### src/rtl/pipe_trace_pkg.sv
// Shared types and constants for the pipeline trace monitor: halt/NOP encodings,
// monitor FSM states and the 32-bit branch trace entry layout.
package pipe_trace_pkg;

  localparam int TRACE_XLEN = 32;

  localparam logic [TRACE_XLEN-1:0] HALT_INSTR = 32'h0000_006F;  // jal x0, 0
  localparam logic [TRACE_XLEN-1:0] NOP_INSTR  = 32'h0000_0000;  // pipeline bubble

  typedef enum logic [1:0] {
    ST_IDLE   = 2'd0,
    ST_RUN    = 2'd1,
    ST_HALTED = 2'd2
  } state_e;

  typedef struct packed {
    logic [TRACE_XLEN-1:0] pc;
    logic [TRACE_XLEN-1:0] target;
    logic                  taken;
  } trace_entry_t;

endpackage

### src/rtl/trace_fifo.sv
// Circular branch-trace buffer with show-ahead head, registered flags and sticky overflow.
// TRACE_OVERWRITE_EN: when defined a push into a full buffer replaces the oldest entry.
module trace_fifo
  import pipe_trace_pkg::*;
#(
  parameter int DEPTH = 16
) (
  input  logic                   clock,
  input  logic                   reset,
  input  logic                   clear,
  input  logic                   push,
  input  logic                   pop,
  input  trace_entry_t           wdata,
  output trace_entry_t           rdata,
  output logic [$clog2(DEPTH):0] count,
  output logic                   full,
  output logic                   empty,
  output logic                   overflow
);

  localparam int AW = $clog2(DEPTH);
  localparam logic [AW:0] DEPTH_C = (AW+1)'(DEPTH);

  trace_entry_t  mem_q [DEPTH];
  logic [AW-1:0] head_q, head_d, tail_q, tail_d;
  logic [AW:0]   count_q, count_d;
  logic          full_q, full_d, empty_q, empty_d, ovf_q, ovf_d;
  logic          pop_ok_s, wr_en_s, head_adv_s;

  // Pointer, occupancy and overflow next-state; clear overrides everything.
  always_comb begin
    pop_ok_s = pop && !empty_q;
`ifdef TRACE_OVERWRITE_EN
    wr_en_s    = push;
    head_adv_s = pop_ok_s || (push && full_q);
`else
    wr_en_s    = push && (!full_q || pop_ok_s);
    head_adv_s = pop_ok_s;
`endif
    head_d  = head_q;
    tail_d  = tail_q;
    count_d = count_q;
    ovf_d   = ovf_q;
    if (head_adv_s) begin
      head_d = head_q + AW'(1);
    end else begin
      head_d = head_q;
    end
    if (wr_en_s) begin
      tail_d = tail_q + AW'(1);
    end else begin
      tail_d = tail_q;
    end
    if (wr_en_s && !head_adv_s) begin
      count_d = count_q + (AW+1)'(1);
    end else if (!wr_en_s && head_adv_s) begin
      count_d = count_q - (AW+1)'(1);
    end else begin
      count_d = count_q;
    end
    if (push && full_q && !pop_ok_s) begin
      ovf_d = 1'b1;
    end else begin
      ovf_d = ovf_q;
    end
    if (clear) begin
      head_d  = '0;
      tail_d  = '0;
      count_d = '0;
      ovf_d   = 1'b0;
    end else begin
      ovf_d = ovf_d;
    end
    full_d  = (count_d == DEPTH_C);
    empty_d = (count_d == (AW+1)'(0));
  end

  // Control state registers.
  always_ff @(posedge clock or negedge reset) begin
    if (!reset) begin
      head_q  <= '0;
      tail_q  <= '0;
      count_q <= '0;
      full_q  <= 1'b0;
      empty_q <= 1'b1;
      ovf_q   <= 1'b0;
    end else begin
      head_q  <= head_d;
      tail_q  <= tail_d;
      count_q <= count_d;
      full_q  <= full_d;
      empty_q <= empty_d;
      ovf_q   <= ovf_d;
    end
  end

  // Entry storage; contents are only observable through a valid head.
  always_ff @(posedge clock) begin
    if (wr_en_s && !clear) begin
      mem_q[tail_q] <= wdata;
    end
  end

  assign rdata    = empty_q ? '0 : mem_q[head_q];
  assign count    = count_q;
  assign full     = full_q;
  assign empty    = empty_q;
  assign overflow = ovf_q;

endmodule

### src/rtl/pipe_trace_monitor.sv
// Per-cycle pipeline observer: branch trace buffer, saturating perf counters, halt detector.
// TRACE_OVERWRITE_EN selects overwrite-oldest behaviour of the trace buffer when full.
module pipe_trace_monitor
  import pipe_trace_pkg::*;
#(
  parameter int XLEN        = TRACE_XLEN,
  parameter int DEPTH       = 16,
  parameter int HALT_REPEAT = 4,
  parameter int CNT_W       = 32
) (
  input  logic                   clock,
  input  logic                   reset,
  input  logic                   enable,
  input  logic                   clear,
  input  logic [XLEN-1:0]        pc,
  input  logic [XLEN-1:0]        if_instr,
  input  logic                   wb_valid,
  input  logic [XLEN-1:0]        wb_instr,
  input  logic                   br_valid,
  input  logic                   br_taken,
  input  logic [XLEN-1:0]        br_pc,
  input  logic [XLEN-1:0]        br_target,
  input  logic                   rd_ready,
  output logic                   rd_valid,
  output logic [XLEN-1:0]        rd_pc,
  output logic [XLEN-1:0]        rd_target,
  output logic                   rd_taken,
  output logic [$clog2(DEPTH):0] count,
  output logic                   full,
  output logic                   empty,
  output logic                   overflow,
  output logic                   halted,
  output logic [CNT_W-1:0]       cycle_cnt,
  output logic [CNT_W-1:0]       retired_cnt,
  output logic [CNT_W-1:0]       branch_cnt,
  output logic [CNT_W-1:0]       taken_cnt
);

  localparam int SW = $clog2(HALT_REPEAT + 1);

  state_e           state_q, state_d;
  logic [XLEN-1:0]  pc_prev_q;
  logic [SW-1:0]    stable_q, stable_d;
  logic [CNT_W-1:0] cyc_q, cyc_d, ret_q, ret_d, br_q, br_d, tk_q, tk_d;
  logic             halted_q;
  logic             run_s, push_s;
  trace_entry_t     wentry_s, head_s;

  function automatic logic [CNT_W-1:0] sat_inc(input logic [CNT_W-1:0] v, input logic en);
    if (en && (v != {CNT_W{1'b1}})) begin
      return v + CNT_W'(1);
    end else begin
      return v;
    end
  endfunction

  // FSM next state, halt stability tracking and counter updates.
  always_comb begin
    run_s    = (state_q == ST_RUN);
    state_d  = state_q;
    stable_d = '0;
    if (run_s && (if_instr == HALT_INSTR) && (pc == pc_prev_q)) begin
      stable_d = stable_q + SW'(1);
    end else begin
      stable_d = '0;
    end
    case (state_q)
      ST_IDLE: begin
        if (enable) state_d = ST_RUN;
        else        state_d = ST_IDLE;
      end
      ST_RUN: begin
        if (!enable)                           state_d = ST_IDLE;
        else if (stable_d == SW'(HALT_REPEAT)) state_d = ST_HALTED;
        else                                   state_d = ST_RUN;
      end
      ST_HALTED: state_d = ST_HALTED;
      default:   state_d = ST_IDLE;
    endcase
    cyc_d = sat_inc(cyc_q, run_s);
    ret_d = sat_inc(ret_q, run_s && wb_valid && (wb_instr != NOP_INSTR));
    br_d  = sat_inc(br_q,  run_s && br_valid);
    tk_d  = sat_inc(tk_q,  run_s && br_valid && br_taken);
    if (clear) begin
      state_d  = ST_IDLE;
      stable_d = '0;
      cyc_d    = '0;
      ret_d    = '0;
      br_d     = '0;
      tk_d     = '0;
    end else begin
      state_d = state_d;
    end
  end

  // FSM, halt tracker and counter registers.
  always_ff @(posedge clock or negedge reset) begin
    if (!reset) begin
      state_q   <= ST_IDLE;
      pc_prev_q <= '0;
      stable_q  <= '0;
      halted_q  <= 1'b0;
      cyc_q     <= '0;
      ret_q     <= '0;
      br_q      <= '0;
      tk_q      <= '0;
    end else begin
      state_q   <= state_d;
      pc_prev_q <= pc;
      stable_q  <= stable_d;
      halted_q  <= (state_d == ST_HALTED);
      cyc_q     <= cyc_d;
      ret_q     <= ret_d;
      br_q      <= br_d;
      tk_q      <= tk_d;
    end
  end

  assign push_s   = br_valid && run_s;
  assign wentry_s = '{pc: br_pc, target: br_target, taken: br_taken};

  trace_fifo #(.DEPTH(DEPTH)) u_fifo (
    .clock    (clock),
    .reset    (reset),
    .clear    (clear),
    .push     (push_s),
    .pop      (rd_ready),
    .wdata    (wentry_s),
    .rdata    (head_s),
    .count    (count),
    .full     (full),
    .empty    (empty),
    .overflow (overflow)
  );

  assign rd_valid    = !empty;
  assign rd_pc       = head_s.pc;
  assign rd_target   = head_s.target;
  assign rd_taken    = head_s.taken;
  assign halted      = halted_q;
  assign cycle_cnt   = cyc_q;
  assign retired_cnt = ret_q;
  assign branch_cnt  = br_q;
  assign taken_cnt   = tk_q;

endmodule

### config.mk
export PLATFORM = ihp-sg13g2
export DESIGN_NAME = pipe_trace_monitor
export DESIGN_NICKNAME = d
export VERILOG_FILES = /design/src/rtl/pipe_trace_pkg.sv /design/src/rtl/trace_fifo.sv /design/src/rtl/pipe_trace_monitor.sv
export SDC_FILE = /design/constraint.sdc
export NUM_CORES = 1
export LEC_CHECK = 0
export BUFFER_PORTS_ARGS = -buffer_cell sg13g2_buf_1
export CAP_MARGIN = 5
export CORE_MARGIN = 20
export CORE_UTILIZATION = 54
export CTS_BUF_LIST = sg13g2_buf_16
export DETAILED_ROUTE_END_ITERATION = 12
export PLACE_DENSITY = 0.76
export SLEW_MARGIN = 20
export SYNTH_ARGS = -nofsm -noshare
export SYNTH_HDL_FRONTEND = slang
export SYNTH_SLANG_ARGS = --single-unit
### constraint.sdc
create_clock -name clock -period 1.3 [get_ports clock]
set_input_delay 0.065 -clock clock [delete_from_list [all_inputs] [get_ports clock]]
set_output_delay 0.065 -clock clock [all_outputs]
set_load 0.03 [all_outputs]
### ihp-sg13g2_excerpts/config.mk
# Some lines of ihp-sg13g2/config.mk
# The design's config.mk overrides what is set with ?=.
export DONT_USE_CELLS += \
sg13g2_lgcp_1 \
sg13g2_sighold \
sg13g2_slgcp_1 \
sg13g2_dfrbp_2
export IO_PLACER_V ?= Metal2
export IO_PLACER_H ?= Metal3
export CORE_MARGIN ?= 17.5
export PLACE_DENSITY ?= 0.65
export MIN_ROUTING_LAYER    ?= Metal2
export MAX_ROUTING_LAYER    ?= Metal5
### ihp-sg13g2_excerpts/tech.lef
# Some lines of ihp-sg13g2/lef/sg13g2_tech.lef
LAYER Metal1
  TYPE ROUTING ;
  DIRECTION HORIZONTAL ;
  PITCH 0.42 ;
  WIDTH 0.16 ;
END Metal1
LAYER Metal2
  TYPE ROUTING ;
  DIRECTION VERTICAL ;
  PITCH 0.48 ;
  WIDTH 0.20 ;
END Metal2
LAYER Metal3
  TYPE ROUTING ;
  DIRECTION HORIZONTAL ;
  PITCH 0.42 ;
  WIDTH 0.20 ;
END Metal3
LAYER Metal4
  TYPE ROUTING ;
  DIRECTION VERTICAL ;
  PITCH 0.48 ;
  WIDTH 0.20 ;
END Metal4
LAYER Metal5
  TYPE ROUTING ;
  DIRECTION HORIZONTAL ;
  PITCH 0.42 ;
  WIDTH 0.20 ;
END Metal5
# Some lines of ihp-sg13g2/lef/sg13g2_stdcell.lef
SITE CoreSite
  CLASS CORE ;
  SIZE 0.48 BY 3.78 ;
END CoreSite
### ihp-sg13g2_excerpts/setRC.tcl
# Some lines of ihp-sg13g2/setRC.tcl
# Resistance in kohm and capacitance in pF, per um of wire. Final timing uses extracted values instead.
set_layer_rc -layer Metal2 -resistance 2.53519E-03 -capacitance 1.69121E-04
set_layer_rc -layer Metal3 -resistance 1.54329E-03 -capacitance 1.82832E-04
set_layer_rc -layer Metal4 -resistance 6.31424E-04 -capacitance 1.66454E-04
set_layer_rc -layer Metal5 -resistance 6.84051E-04 -capacitance 8.57431E-05
set_wire_rc -signal -resistance 2.07259E-03 -capacitance 1.73072E-04
set_wire_rc -clock -resistance 2.48603E-03 -capacitance 1.44812E-04
### ihp-sg13g2_excerpts/cells.lib
/* An excerpt, not the whole library; the values are those that the flow read. Cells: for some kinds
   of gate, the type with the most total area after synthesis (run 1). Some cells of the worst setup
   path after layout (run 1) are included. Some of that path's arcs have their delay table, with
   only the index points near the path's slews and loads. Of an arc's conditions, only those that
   set its delay on the path are kept. Other cells, attributes and tables are omitted. */
/* ihp-sg13g2/lib/sg13g2_stdcell_typ_1p20V_25C.lib */
library (sg13g2_stdcell_typ_1p20V_25C) {
  delay_model : table_lookup;
  capacitive_load_unit (1,pf);
  leakage_power_unit : "1pW";
  time_unit : "1ns";
  voltage_unit : "1V";
  input_threshold_pct_fall : 50;
  input_threshold_pct_rise : 50;
  nom_temperature : 25;
  nom_voltage : 1.2;
  output_threshold_pct_fall : 50;
  output_threshold_pct_rise : 50;
  slew_lower_threshold_pct_fall : 20;
  slew_lower_threshold_pct_rise : 20;
  slew_upper_threshold_pct_fall : 80;
  slew_upper_threshold_pct_rise : 80;
  operating_conditions (sg13g2_stdcell_typ_1p20V_25C) {
    process : 1;
    temperature : 25;
    voltage : 1.2;
  }
  lu_table_template (TIMING_DELAY_7x7ds1) {
    variable_1 : input_net_transition;
    variable_2 : total_output_net_capacitance;
  }
  cell (sg13g2_a21o_2) {
    area : 14.5152;
    pin (X) {
      direction : "output";
      function : "((A1*A2)+B1)";
      timing () {
        related_pin : "B1";
        timing_sense : positive_unate;
        timing_type : combinational;
        when : "(A1 * !A2)";
        cell_fall (TIMING_DELAY_7x7ds1) {
          index_1 ("0.0186, 0.0966, 0.174");
          index_2 ("0.001, 0.0468, 0.078");
          values ( \
            "0.115742, 0.192986, 0.230511", \
            "0.149941, 0.227516, 0.265274", \
            "0.178189, 0.256936, 0.294778" \
          );
        }
      }
    }
    pin (A1) {
      direction : "input";
      capacitance : 0.00289873;
    }
    pin (A2) {
      direction : "input";
      capacitance : 0.00289238;
    }
    pin (B1) {
      direction : "input";
      capacitance : 0.00274853;
    }
  }
  cell (sg13g2_buf_1) {
    area : 7.2576;
    cell_leakage_power : 110.317;
    pin (X) {
      direction : "output";
      function : "A";
    }
    pin (A) {
      direction : "input";
      capacitance : 0.00226339;
    }
  }
  cell (sg13g2_buf_2) {
    area : 9.072;
    pin (X) {
      direction : "output";
      function : "A";
      timing () {
        related_pin : "A";
        timing_sense : positive_unate;
        timing_type : combinational;
        cell_fall (TIMING_DELAY_7x7ds1) {
          index_1 ("0.174, 0.3294");
          index_2 ("0.001, 0.0468");
          values ( \
            "0.121182, 0.185907", \
            "0.154834, 0.224317" \
          );
        }
      }
    }
    pin (A) {
      direction : "input";
      capacitance : 0.00261926;
    }
  }
  cell (sg13g2_dfrbpq_1) {
    area : 48.9888;
    cell_leakage_power : 510.516;
    pin (Q) {
      direction : "output";
      function : "IQ";
    }
    pin (CLK) {
      direction : "input";
      capacitance : 0.00276968;
    }
    pin (D) {
      direction : "input";
      capacitance : 0.00141962;
    }
    pin (RESET_B) {
      direction : "input";
      capacitance : 0.00508666;
    }
    ff (IQ,IQN) {
      clear : "RESET_B'";
      clocked_on : "CLK";
      next_state : "D";
    }
  }
  cell (sg13g2_dfrbpq_2) {
    area : 50.8032;
    pin (Q) {
      direction : "output";
      function : "IQ";
      timing () {
        related_pin : "CLK";
        timing_sense : non_unate;
        timing_type : rising_edge;
        cell_fall (TIMING_DELAY_7x7ds1) {
          index_1 ("0.0186, 0.0966");
          index_2 ("0.001, 0.0468");
          values ( \
            "0.166796, 0.229169", \
            "0.204373, 0.266674" \
          );
        }
      }
    }
    pin (CLK) {
      direction : "input";
      capacitance : 0.00277906;
    }
    pin (D) {
      direction : "input";
      capacitance : 0.00142328;
    }
    pin (RESET_B) {
      direction : "input";
      capacitance : 0.00513072;
    }
    ff (IQ,IQN) {
      clear : "RESET_B'";
      clocked_on : "CLK";
      next_state : "D";
    }
  }
  cell (sg13g2_mux2_1) {
    area : 18.144;
    cell_leakage_power : 246.339;
    pin (X) {
      direction : "output";
      function : "(!S*A0)+(S*A1)";
      timing () {
        related_pin : "S";
        timing_sense : negative_unate;
        timing_type : combinational;
        when : "(A0 * !A1)";
        cell_rise (TIMING_DELAY_7x7ds1) {
          index_1 ("0.0186, 0.0966");
          index_2 ("0.001, 0.0234");
          values ( \
            "0.115562, 0.184804", \
            "0.148863, 0.218209" \
          );
        }
      }
    }
    pin (A0) {
      direction : "input";
      capacitance : 0.00278055;
    }
    pin (A1) {
      direction : "input";
      capacitance : 0.00288461;
    }
    pin (S) {
      direction : "input";
      capacitance : 0.00505031;
    }
  }
  cell (sg13g2_nand3b_1) {
    area : 12.7008;
    pin (Y) {
      direction : "output";
      function : "!(!A_N*B*C)";
      timing () {
        related_pin : "C";
        timing_sense : negative_unate;
        timing_type : combinational;
        cell_fall (TIMING_DELAY_7x7ds1) {
          index_1 ("0.0186, 0.0966, 0.174");
          index_2 ("0.001, 0.0234");
          values ( \
            "0.0602347, 0.196311", \
            "0.0852217, 0.226951", \
            "0.10193, 0.253028" \
          );
        }
      }
    }
    pin (A_N) {
      direction : "input";
      capacitance : 0.00222256;
    }
    pin (B) {
      direction : "input";
      capacitance : 0.00297309;
    }
    pin (C) {
      direction : "input";
      capacitance : 0.00298984;
    }
  }
  cell (sg13g2_nor3_2) {
    area : 16.3296;
    pin (Y) {
      direction : "output";
      function : "!(A+B+C)";
      timing () {
        related_pin : "C";
        timing_sense : negative_unate;
        timing_type : combinational;
        cell_rise (TIMING_DELAY_7x7ds1) {
          index_1 ("0.0186, 0.0966");
          index_2 ("0.001, 0.0468");
          values ( \
            "0.0462979, 0.253526", \
            "0.0695274, 0.282839" \
          );
        }
      }
    }
    pin (A) {
      direction : "input";
      capacitance : 0.00575969;
    }
    pin (B) {
      direction : "input";
      capacitance : 0.0057518;
    }
    pin (C) {
      direction : "input";
      capacitance : 0.00557185;
    }
  }
  cell (sg13g2_xnor2_1) {
    area : 14.5152;
    cell_leakage_power : 194.767;
    pin (Y) {
      direction : "output";
      function : "!(A^B)";
    }
    pin (A) {
      direction : "input";
      capacitance : 0.00562179;
    }
    pin (B) {
      direction : "input";
      capacitance : 0.00508831;
    }
  }
}
Cells and area after synthesis (run 1), for the excerpt's cell types
Instances and area
  dfrbpq_1: count 1221, area of all instances 59815.3 sq um
  mux2_1: count 1048, area of all instances 19014.9 sq um
  buf_1: count 293, area of all instances 2126.5 sq um
  xnor2_1: count 82, area of all instances 1190.2 sq um
  buf_2: count 80, area of all instances 725.8 sq um
  nor3_2: count 10, area of all instances 163.3 sq um
  nand3b_1: count 3, area of all instances 38.1 sq um
  other types (30): count 1158, area of all instances 22133.8 sq um
  total: count 3895, area of all instances 105207.9 sq um

Slew, load and delay along the final worst setup path (run 1)
With extracted wires. A load is pins plus wire; the timer also models wire resistance, so a delay can differ from the table's value at that load.
Launch
  kind: register -> register
  launch clock arrival: 0.4143 ns
Arc by arc
  dfrbpq_2: arc CLK -> Q, edge in and out rise -> fall, wire delay to the input 0.0000 ns, input slew 0.0246 ns, fanout 2, load 0.0069 pF, arc delay 0.1778 ns
  nand3b_1: arc A_N -> Y, edge in and out fall -> fall, wire delay to the input 0.0000 ns, input slew 0.0251 ns, fanout 1, load 0.0128 pF, arc delay 0.1517 ns
  buf_4: arc A -> X, edge in and out fall -> fall, wire delay to the input 0.0002 ns, input slew 0.1286 ns, fanout 2, load 0.0207 pF, arc delay 0.1239 ns
  a21o_2: arc B1 -> X, edge in and out fall -> fall, wire delay to the input 0.0007 ns, input slew 0.0335 ns, fanout 5, load 0.0452 pF, arc delay 0.1948 ns
  or2_1: arc B -> X, edge in and out fall -> fall, wire delay to the input 0.0027 ns, input slew 0.0982 ns, fanout 2, load 0.0128 pF, arc delay 0.1531 ns
  nor3_2: arc C -> Y, edge in and out fall -> rise, wire delay to the input 0.0001 ns, input slew 0.0566 ns, fanout 3, load 0.0141 pF, arc delay 0.1176 ns
  buf_1: arc A -> X, edge in and out rise -> rise, wire delay to the input 0.0001 ns, input slew 0.1229 ns, fanout 1, load 0.0081 pF, arc delay 0.1110 ns
  nand3b_1: arc C -> Y, edge in and out rise -> fall, wire delay to the input 0.0001 ns, input slew 0.0446 ns, fanout 2, load 0.0182 pF, arc delay 0.1742 ns
  buf_2: arc A -> X, edge in and out fall -> fall, wire delay to the input 0.0003 ns, input slew 0.1763 ns, fanout 1, load 0.0304 pF, arc delay 0.1626 ns
  buf_16: arc A -> X, edge in and out fall -> fall, wire delay to the input 0.0010 ns, input slew 0.0623 ns, fanout 6, load 0.1383 pF, arc delay 0.1078 ns
  buf_16: arc A -> X, edge in and out fall -> fall, wire delay to the input 0.0013 ns, input slew 0.0416 ns, fanout 2, load 0.0233 pF, arc delay 0.0780 ns
  mux2_1: arc S -> X, edge in and out fall -> rise, wire delay to the input 0.0006 ns, input slew 0.0211 ns, fanout 1, load 0.0096 pF, arc delay 0.1431 ns
End of the path
  arrival: 2.1173 ns
  required time: 1.5889 ns
  slack: -0.5284 ns

==> results of run 1 <==
## kinds of logic (layout without fill, tap and decap cells)
logic type | after synthesis | count (layout) | synth area share (%)
and+or+nand+nor | 607 | 607 | 5.451
xor gates and xnor gates | 134 | 134 | 1.849
buffers and inverters | 519 | 1688 | 5.624
other | 1 | 1041 | 0.006898
DFF | 1221 | 1221 | 56.85
AOI/OAI and AO/OA | 40 | 40 | 0.3707
muxes | 1373 | 1373 | 29.84
## power groups by stage
| stage | Combinational (mW) | Sequential [mW] | Clock (mW) |
|---|---|---|---|
| after global routing | 11.0 | 53.2 | 36.5 |
| final | 10.4 | 53.1 | 35.1 |
| after detailed placement | 8.91 | 53.5 | 0 |
| after global placement | 8.83 | 53.4 | 0 |
| after floorplan | 5.72 | 53.3 | 0 |
| after CTS | 9.93 | 53.1 | 35.0 |
## layout by cell type (no fill, tap or decap), types with 3 or more instances in the layout
master and count:
sg13g2_xnor2_1 82, sg13g2_buf_4 67, sg13g2_mux2_1 1048, sg13g2_nand2_1 38
sg13g2_mux4_1 325, sg13g2_a21oi_1 17, sg13g2_tiehi 1040, sg13g2_or3_1 3
sg13g2_nand2_2 13, sg13g2_buf_1 728, sg13g2_nor2b_2 5, sg13g2_nand2b_1 18
sg13g2_buf_2 86, sg13g2_a21oi_2 6, sg13g2_and4_1 20, sg13g2_and3_2 4
sg13g2_nor2_1 131, sg13g2_buf_16 459, sg13g2_or2_1 5, sg13g2_buf_8 202
sg13g2_nor2_2 28, sg13g2_nor2b_1 11, sg13g2_and2_1 68, sg13g2_inv_1 38
sg13g2_nand3_1 58, sg13g2_nand4_1 59, sg13g2_a21o_1 3, sg13g2_and3_1 12
sg13g2_dfrbpq_1 1211, sg13g2_and2_2 19, sg13g2_or4_1 7, sg13g2_o21ai_1 11
sg13g2_nor3_2 47, sg13g2_nor4_2 28, sg13g2_xor2_1 52, sg13g2_nand3b_1 3
sg13g2_nor4_1 19, sg13g2_dfrbpq_2 10, sg13g2_nor3_1 10, sg13g2_dlygate4sd3_1 106
## per-layer routing
layer / vias up / GRT usage (%) / part of all wire (%)
Metal1: 18810 / - / -
Metal2: 17810 / 27.84 / 55
Metal3: 756 / 17.92 / 42
Metal4: 4 / 0.1434 / 2.7
Metal5: - / 0 / 0.0050
## cells in the mapped netlist, drive strengths merged (16+ instances only)
library cell	n
xor2	52
nor2b	16
a21oi	23
nand3	58
nand4	59
inv	39
nor3	57
mux2	1048
mux4	325
and3	16
and4	21
nor2	159
buf	480
nand2	51
nand2b	18
and2	87
nor4	47
xnor2	82
dfrbpq	1221
## repair_timing
action,4_1_cts,5_1_grt
resized for setup,412,405
endpoints found under the setup margin,1227,1246
setup buffers,72,118
hold buffers,106,0
pin swaps,31,149
gates cloned,0,0
hold endpoints to repair,670,0
## cell type report
cell class | instances | area (um^2) | area share (%)
Inverter | 39 | 214.1 | 0.1506
Clock inverter | 1 | 10.89 | 0.007660
Sequential cell | 1221 | 59830 | 42.10
Tie cell | 1040 | 7548 | 5.311
Clock buffer | 209 | 9480 | 6.670
Multi-Input combinational cell | 2154 | 40160 | 28.26
Timing Repair Buffer | 1439 | 24870 | 17.50
Antenna cell | 1 | 5.443 | 0.003830
## worst min-delay path by stage
stage | to | cells past startpoint | slack, ns | from
finish | branch_cnt[22] | 2 | 0.10 | reset
global route | pc_prev_q[17] | 2 | 0.01 | pc[17]
CTS | u_fifo.tail_q[0] | 5 | 0.0004 | rd_ready
detailed placement | pc_prev_q[0] | 1 | 0.17 | pc[0]
global placement | pc_prev_q[18] | 1 | 0.17 | pc[18]
floorplan | pc_prev_q[0] | 0 | 0.1 | pc[0]
## metrics by stage
stage,instances,hold slack [ns]
CTS,5999,0.0003665
finish,6104,0.1024
detailed placement,5611,0.1704
global placement,5610,0.1710
floorplan,4934,0.09723
global route,6103,0.01318
## sequential cells by signal, summed over array words and instances (netlist names)
signal           count
u_fifo.overflow      1
branch_cnt          32
u_fifo.full          1
stable_q             3
u_fifo.count         5
u_fifo.head_q        4
taken_cnt           32
retired_cnt         32
u_fifo.empty         1
state_q              1
cycle_cnt           32
u_fifo.mem_q      1040
u_fifo.tail_q        4
halted               1
pc_prev_q           32
## critical path: cells and delay by family, from the launching register on
kind	cells	cell delay, ns
flip-flops	1	0.18
multiplexers	1	0.14
AO/OA/AOI/OAI	1	0.19
AND/OR/NAND/NOR	4	0.59
buffers and inverters	5	0.58
==> parameters.txt, run 1 <==
Parameter                              Value

Synth
  Total number of yosys warnings    1
  Yosys reg bits    1221
  Sequential area share after synthesis    between 50% and 60%
  Synthesized instance count    between 3000 and 4000
  Largest cells by area after synthesis    sg13g2_dfrbpq_1 57%, sg13g2_mux2_1 18%, sg13g2_mux4_1 12%
  Top-area cell type share of the netlist area    approximately 57%
  Dominant cell type by area after synthesis    sg13g2_dfrbpq_1
  Number of distinct library cells after synthesis    37
  Mean cell area of the mapped netlist    approximately 27 um^2
  Post-Syn Area    105200 um^2
  Predominant post-synthesis flop cell    sg13g2_dfrbpq_1

Power
  Part of the total power dissipated in combinational logic    10.5%
  Switching component of the power    between 15 and 20 mW
  Power Density    between 600 and 700 nW/um^2
  Int Pwr    approximately 80 mW
  Clock network fraction of design power    between 30% and 40%
  Total power of the final layout    98.53 mW
  Share of power burned in registers    a little over half
  Switching Fraction    between 15 and 20%
  Static Leak    about 4700 nW
  Peak supply drop    0.02299 V

Critical path
  Chain of cells forming the critical path    nand3b_1 -> buf_4 -> a21o_2 -> or2_1 -> nor3_2 -> buf_1 -> nand3b_1 -> buf_2 -> buf_16 -> buf_16 -> mux2_1
  Reg-to-reg endpoint    u_fifo.mem_q[5][25]
  Reg2Reg Setup Slack    -0.53 ns
  Nature of the critical path endpoint    flop
  Maximum fanout count along the critical path    6
  Count of cells along the worst register-to-register path    11
  Critical path launch point type    flop
  Critical path endpoint    u_fifo.mem_q[5][25]
  Crit. Startpoint    halted
  Worst path arrival time    approximately 2.1 ns
  Required arrival time at the worst endpoint    around 1.6 ns
  Type of the worst setup path    flop to flop
  Reg-to-reg startpoint    halted
  Maximum cell stage delay along the critical path    0.19 ns
  Max stage delay cell, worst path    sg13g2_a21o_2

Finish
  Share of post-route cells with drive strength above 1    roughly 16%
  Count of nets after finishing    ~6300
  Layout filler cell count    between 6000 and 7000
  Area of all placed cells without fillers    between 100000 and 150000 um^2
  Final standard cell utilization of the core    approximately three quarters
  Area delta synth->final    35.09%

GRT
  Initial antenna violation count    0
  Wire length of the first global-routing pass    306400 um
  Via count of the first global-routing pass    39040
  Largest net degree at the start of global routing    17
  Residual overflow from global routing    0
  GRT Resource Usage Total    11.24%

Floorplanning
  Die outline area    around 230000 um^2
  Die span in x    around 480 um
  Number of cell rows    approximately 120
  Die H    481.4 um
  Count of pins on the block boundary    about 370
  Number of tap cells inserted    0
  Core area    about 190000 um^2
  Starting utilization of the core area    54.39%

Placement
  Placed cell area    121200 um^2
  Port buffer count    370
  Final weighted congestion in routability-driven placement    a little under 0.5
  Place WS    -0.6015 ns
  Detail Placement HPWL    between 100000 and 150000 um

Timing
  Clk_skew    slightly above 0.01 ns
  Slew at the pin closest to its max-slew limit    approximately 0.32 ns
  Pins over their fanout limit    1
  Setup-failing EPs final    about 1200
  RSZ-0062 raised after global routing    yes
  Final worst-path setup slack    -0.5284 ns
  Time the final worst path needs with I/O delays and setup    ~1.8 ns
  Relative slew slack    roughly 87%
  Pins over their slew limit    0
  Count of endpoints failing hold in the final timing report    0
  Share of the clock period used by the worst path    140.6%
  Setup TNS    -471.40 ns
  Maximum achievable frequency    roughly 550 MHz

Route
  Vias    between 30000 and 40000
  Via density    6.124
  1st-iter DRT viols    roughly 1900
  WL per Instance    between 30 and 40 um
  DRT Pass-1 Iters    5
  Detailed-route wire length    around 220000 um
  Post-detailed-route DRC marker count    0
  Sum of routed wire segments on Metal2    between 100000 and 150000 um
  Antenna violation net count after detailed routing    0
  Routed length on Metal3    93420 um
  Total Metal4 wirelength after detailed routing    between 5000 and 6000 um

Clocking
  Library cell used as clock root buffer    sg13g2_buf_16
  Clock latency on the worst-skew pair    ~0.42 ns
  Maximum level of the CTS H-tree    5
  Number of buffers inserted during clock tree synthesis    around 200
  Number of clock sinks seen by CTS    ~1200
  Buffer depth of the longest clock path    4
  Clock tree from TritonCTS    built
  Clock-pin slew on the worst setup and hold paths    approximately 0.020 ns

Status
  Run status    finished, violations left
  Violated checks    fanout limit, setup timing

Hold path
  Type of the most critical hold path    input pin to asynchronous set/reset pin

Flow run
  Maximum capacitance violations    0
No activity file was read; power rests on OpenSTA's default activity.
==> run 2: changes to the inputs <==
CORE_UTILIZATION = 55   (was 54)
CTS_BUF_LIST = sg13g2_buf_8   (was sg13g2_buf_16)
PLACE_DENSITY = 0.77   (was 0.76)
==> parameters.txt, run 2 (synthesis gave the netlist of run 1 again) <==
Parameter                              Value

Status
  Run status    finished, violations left
  Violated checks    fanout limit, setup timing

Floorplanning
  Die span in x    approximately 480 um
  Starting utilization of the core area    roughly 56%
  Number of cell rows    ~110
  Die H    477.4 um
  Core area    about 190000 um^2
  Number of tap cells inserted    0
  Count of pins on the block boundary    371
  Die outline area    227900 um^2

Finish
  Largest register by flop count    u_fifo.mem_q
  Leading cell type in the layout, fill and taps excluded    sg13g2_dfrbpq_1
  Share of post-route cells with drive strength above 1    13.96%
  Number of flip-flops in the largest register    ~1000
  Area delta synth->final    29.93%
  Layout filler cell count    ~7000
  Count of inserted antenna diode cells    0
  Cell Count, Final, Fillers Out    6104
  Most frequent cells in the layout    1218 x sg13g2_dfrbpq_1, 1048 x sg13g2_mux2_1, 1040 x sg13g2_tiehi
  Count of nets after finishing    6264

Route
  1st-iter DRT viols    between 1500 and 2000
  Post-detailed-route DRC marker count    0
  Routed length on Metal3    91080 um
  Antenna violation net count after detailed routing    0
  Sum of routed wire segments on Metal2    118100 um
  DRT Pass-1 Iters    5
  Total Metal4 wirelength after detailed routing    just over 6000 um
  WL per Instance    between 30 and 40 um
  Via density    slightly above 6
  Vias    37140
  Detailed-route wire length    215400 um

GRT
  Initial antenna violation count    0
  Residual overflow from global routing    0
  Largest net degree at the start of global routing    17
  Via count of the first global-routing pass    39580
  Wire length of the first global-routing pass    311100 um
  GRT Resource Usage Total    a little under an eighth

Critical path
  Critical path launch point type    flop
  Count of cells along the worst register-to-register path    11
  Crit. Startpoint    halted
  Reg2Reg Setup Slack    -0.57 ns
  Reg-to-reg startpoint    halted
  Maximum fanout count along the critical path    8
  Required arrival time at the worst endpoint    roughly 1.6 ns
  Nature of the critical path endpoint    flop
  Worst path arrival time    ~2.2 ns
  Type of the worst setup path    flop to flop
  Critical path endpoint    u_fifo.mem_q[2][26]
  Reg-to-reg endpoint    u_fifo.mem_q[2][26]

Clocking
  Clock latency on the worst-skew pair    0.47 ns
  Maximum level of the CTS H-tree    5
  Clock tree from TritonCTS    built
  Library cell used as clock root buffer    sg13g2_buf_8
  Buffer depth of the longest clock path    4
  Number of clock sinks seen by CTS    roughly 1200
  Clock-pin slew on the worst setup and hold paths    ~0.040 ns
  Number of buffers inserted during clock tree synthesis    about 200

Flow run
  Maximum capacitance violations    0

Timing
  Count of endpoints failing hold in the final timing report    0
  Final worst-path setup slack    -0.5680 ns
  Time the final worst path needs with I/O delays and setup    1.868 ns
  Pins over their fanout limit    1
  Clk_skew    between 0.015 and 0.02 ns
  Relative slew slack    87.70%
  Slew at the pin closest to its max-slew limit    0.3084 ns
  Pins over their slew limit    0
  Share of the clock period used by the worst path    143.7%
  RSZ-0062 raised after global routing    yes
  Setup-failing EPs final    between 1000 and 1500
  Maximum achievable frequency    535.3 MHz
  Setup TNS    -491.76 ns
  Post-Route Hold Slack    around 0.056 ns

Power
  Power Density    between 600 and 700 nW/um^2
  Static Leak    about 4600 nW
  Peak supply drop    roughly 0.012 V

Placement
  Final weighted congestion in routability-driven placement    ~0.53
  Placed cell count    5632
  Place WS    -0.7707 ns
  Port buffer count    370
  Detail Placement HPWL    148700 um

Hold path
  Type of the most critical hold path    input pin to flop
## run 2: cell count changes in the layout (fill, tap and decap cells not counted), sizes merged
cell / before / now
buf: 1542 / 1526
dlygate4sd3: 106 / 120
inv: 40 / 43
antennanp: 1 / 0
## run 2: repair_timing
item | 4_1_cts | 5_1_grt
pin swaps | 28 | 21
setup buffers | 90 | 64
hold buffers | 116 | 4
endpoints found under the hold margin | 800 | 4
gates resized for setup | 528 | 192
endpoints found under the setup margin | 1238 | 1246
## run 2: worst min-delay path by stage
| stage | start | endpoint | cells after the start |
|---|---|---|---|
| 2_1_floorplan | pc[0] | pc_prev_q[0] | 0 |
| 3_3_place_gp | pc[15] | pc_prev_q[15] | 1 |
| 3_5_place_dp | pc[16] | pc_prev_q[16] | 1 |
| 4_1_cts | if_instr[17] | stable_q[2] | 6 |
| 5_1_grt | if_instr[17] | stable_q[2] | 6 |
| 6_report | if_instr[17] | stable_q[2] | 6 |
## run 2: layout make-up
| type | count | area (um^2) | share of cell area (%) |
|---|---|---|---|
| repair buffers | 1437 | 24520 | 17.94 |
| multi-input cells | 2154 | 39630 | 28.99 |
| inverters | 39 | 212.3 | 0.1553 |
| clock buffers | 209 | 4930 | 3.606 |
| flip-flops and latches | 1221 | 59820 | 43.76 |
| tie cells | 1040 | 7548 | 5.521 |
| clock inverters | 4 | 38.10 | 0.02787 |
## run 2: worst max-delay path, cell delays in order, from the launching register on
cell             delay [ns]
sg13g2_dfrbpq_2        0.19
sg13g2_nand3b_1        0.13
sg13g2_buf_4           0.12
sg13g2_a21o_2          0.19
sg13g2_buf_1           0.10
sg13g2_or4_1           0.26
sg13g2_buf_1           0.10
sg13g2_nor3_2          0.15
sg13g2_buf_2           0.14
sg13g2_buf_16          0.10
sg13g2_buf_16          0.09
sg13g2_mux2_1          0.16
## run 2: layer usage
| metal | global-route usage [%] | vias up | share of wire [%] |
|---|---|---|---|
| Metal4 | 0.2303 | 4 | 2.9 |
| Metal2 | 28.68 | 17560 | 55 |
| Metal5 | 0 | - | 0.011 |
| Metal1 | - | 18810 | - |
| Metal3 | 18.21 | 772 | 42 |
## run 2: through the flow
stage	instance area (um^2)	util, %	total power [mW]
after floorplan	113600	-	59.03
after global placement	120800	64.16	62.31
after detailed placement	120800	64.17	62.41
after CTS	134400	71.42	84.28
after global routing	136700	72.63	86.93
final	136700	72.63	84.88
## run 2: report_power, final
| part | switching [mW] | internal (mW) |
|---|---|---|
| combinational | 4.61 | 5.74 |
| sequential | 0.492 | 52.5 |
| clock | 9.70 | 11.9 |
==> run 3: changes to the inputs <==
CORE_ASPECT_RATIO = 0.7   (was default)
CORE_UTILIZATION = 40   (was 55)
PLACE_DENSITY = 0.58   (was 0.77)
==> parameters.txt, run 3 (synthesis gave the netlist of run 1 again) <==
Parameter                              Value

Power
  Power Density    just over 600 nW/um^2
  Share of power burned in registers    ~62%
  Static Leak    just under 9000 nW
  Part of the total power dissipated in combinational logic    roughly an eighth
  Switching component of the power    between 15 and 20 mW
  Int Pwr    70.13 mW
  Total power of the final layout    between 80 and 90 mW
  Switching Fraction    between 10% and 20%
  Clock network fraction of design power    approximately a quarter
  Peak supply drop    approximately 0.014 V

Timing
  Final worst-path setup slack    -0.5285 ns
  Share of the clock period used by the worst path    140.7%
  Time the final worst path needs with I/O delays and setup    roughly 1.8 ns
  Maximum achievable frequency    546.9 MHz
  Pins over their fanout limit    1
  RSZ-0062 raised after global routing    yes
  Slew at the pin closest to its max-slew limit    0.3037 ns
  Setup TNS    -319.94 ns
  Relative slew slack    87.89%
  Setup-failing EPs final    approximately 1200
  Clk_skew    0.02816 ns
  Count of endpoints failing hold in the final timing report    0
  Pins over their slew limit    0
  Post-Route Hold Slack    around 0.14 ns

Floorplanning
  Number of tap cells inserted    0
  Starting utilization of the core area    between 40% and 50%
  Die span in x    ~650 um
  Die H    between 400 and 500 um
  Core area    approximately 260000 um^2
  Die outline area    306300 um^2
  Number of cell rows    roughly 110
  Count of pins on the block boundary    371

Placement
  Detail Placement HPWL    about 160000 um
  Final weighted congestion in routability-driven placement    between 0.4 and 0.5
  Placed cell area    about 120000 um^2
  Placed cell count    between 5000 and 6000
  Port buffer count    370
  Place WS    -0.5229 ns

Finish
  Count of nets after finishing    6361
  Leading cell type in the layout, fill and taps excluded    sg13g2_dfrbpq_1
  Final standard cell utilization of the core    52.88%
  Area of all placed cells without fillers    137100 um^2
  Most frequent cells in the layout    1217 x sg13g2_dfrbpq_1, 1048 x sg13g2_mux2_1, 1040 x sg13g2_tiehi
  Cell Count, Final, Fillers Out    6200
  Largest register by flop count    u_fifo.mem_q
  Number of flip-flops in the largest register    roughly 1000
  Share of post-route cells with drive strength above 1    around 14%
  Count of inserted antenna diode cells    0
  Area delta synth->final    30.33%

Critical path
  Critical path launch point type    flop
  Type of the worst setup path    flop to output pin
  Count of cells along the worst register-to-register path    12
  Worst path arrival time    around 1.8 ns
  Nature of the critical path endpoint    output pin
  Required arrival time at the worst endpoint    ~1.2 ns
  Maximum fanout count along the critical path    8

GRT
  Largest net degree at the start of global routing    17
  Residual overflow from global routing    0
  Initial antenna violation count    4
  Wire length of the first global-routing pass    between 300000 and 400000 um
  Via count of the first global-routing pass    between 30000 and 40000
  GRT Resource Usage Total    about 8.8%

Route
  1st-iter DRT viols    about 1100
  Via density    ~5.7
  Vias    ~36000
  DRT Pass-1 Iters    5
  Post-detailed-route DRC marker count    0
  Antenna violation net count after detailed routing    0
  Detailed-route wire length    214100 um
  WL per Instance    between 30 and 40 um

Clocking
  Number of clock sinks seen by CTS    1221
  Clock-pin slew on the worst setup and hold paths    approximately 0.030 ns
  Clock tree from TritonCTS    built
  Maximum level of the CTS H-tree    5
  Library cell used as clock root buffer    sg13g2_buf_8
  Number of buffers inserted during clock tree synthesis    202
  Buffer depth of the longest clock path    4
  Clock latency on the worst-skew pair    about 0.50 ns

Status
  Run status    finished, violations left
  Violated checks    fanout limit, setup timing

Hold path
  Cells on Worst Hold Path    3
  Type of the most critical hold path    input pin to flop

Flow run
  Maximum capacitance violations    0
## run 3: changes by cell type in the layout (fill, tap and decap cells not counted), moves of 10 or more
| cell | before | now |
|---|---|---|
| sg13g2_and2_1 | 56 | 69 |
| sg13g2_and2_2 | 31 | 18 |
| sg13g2_buf_1 | 757 | 795 |
| sg13g2_buf_16 | 250 | 232 |
| sg13g2_buf_2 | 69 | 102 |
| sg13g2_buf_4 | 64 | 74 |
| sg13g2_dlygate4sd3_1 | 120 | 153 |
## run 3: power by group through the flow
stage	Sequential, mW	Clock, mW	Combinational [mW]
finish	52.9	21.7	10.5
global route	53.0	23.4	11.3
CTS	52.9	22.0	10.2
detailed placement	53.4	0	9.29
global placement	53.4	0	9.29
floorplan	53.3	0	5.72
## run 3: timing repair
item,CTS,global route
endpoints found under the hold margin,1056,0
hold buffers,153,0
resized for setup,396,223
pin swaps,25,29
setup buffers,87,92
endpoints found under the setup margin,1237,1248
## run 3: worst paths after layout
kind                             startpoint              endpoint  slack [ns]
setup / recovery           u_fifo.head_q[2]         rd_target[26]       -0.53
hold / removal                        pc[7]          pc_prev_q[7]        0.14
setup reg to reg                     halted  u_fifo.mem_q[11][14]       -0.35
hold reg to reg                 stable_q[0]           stable_q[0]        0.28
max in group asynchronous             reset          pc_prev_q[3]        0.57
min in group asynchronous             reset          pc_prev_q[9]        0.19
## run 3: worst max-delay path: stages (launching register included)
cell             delay [ns]
sg13g2_dfrbpq_2        0.21
sg13g2_buf_16          0.10
sg13g2_buf_16          0.09
sg13g2_buf_16          0.07
sg13g2_buf_16          0.07
sg13g2_mux4_1          0.25
sg13g2_mux4_1          0.26
sg13g2_and2_2          0.14
sg13g2_buf_8           0.08
## run 3: layer usage
metal | global-route usage, % | routed length (um) | part of all wire, % | vias to the layer above
Metal1 | - | - | - | 18990
Metal2 | 18.97 | 105600 | 49 | 16240
Metal5 | 0 | 43 | 0.020 | -
Metal3 | 16.27 | 106000 | 50 | 297
Metal4 | 0.1858 | 2358 | 1.1 | 6
## run 3: area by class of cell
cell class	instances	area, um^2
sequential	1221	59820
tie	1040	7548
inverter	39	212.3
clock inverter	2	12.70
clock buffer	209	4930
timing repair buffer	1535	25010
multi-input combinational	2154	39580
fill	13230	122200
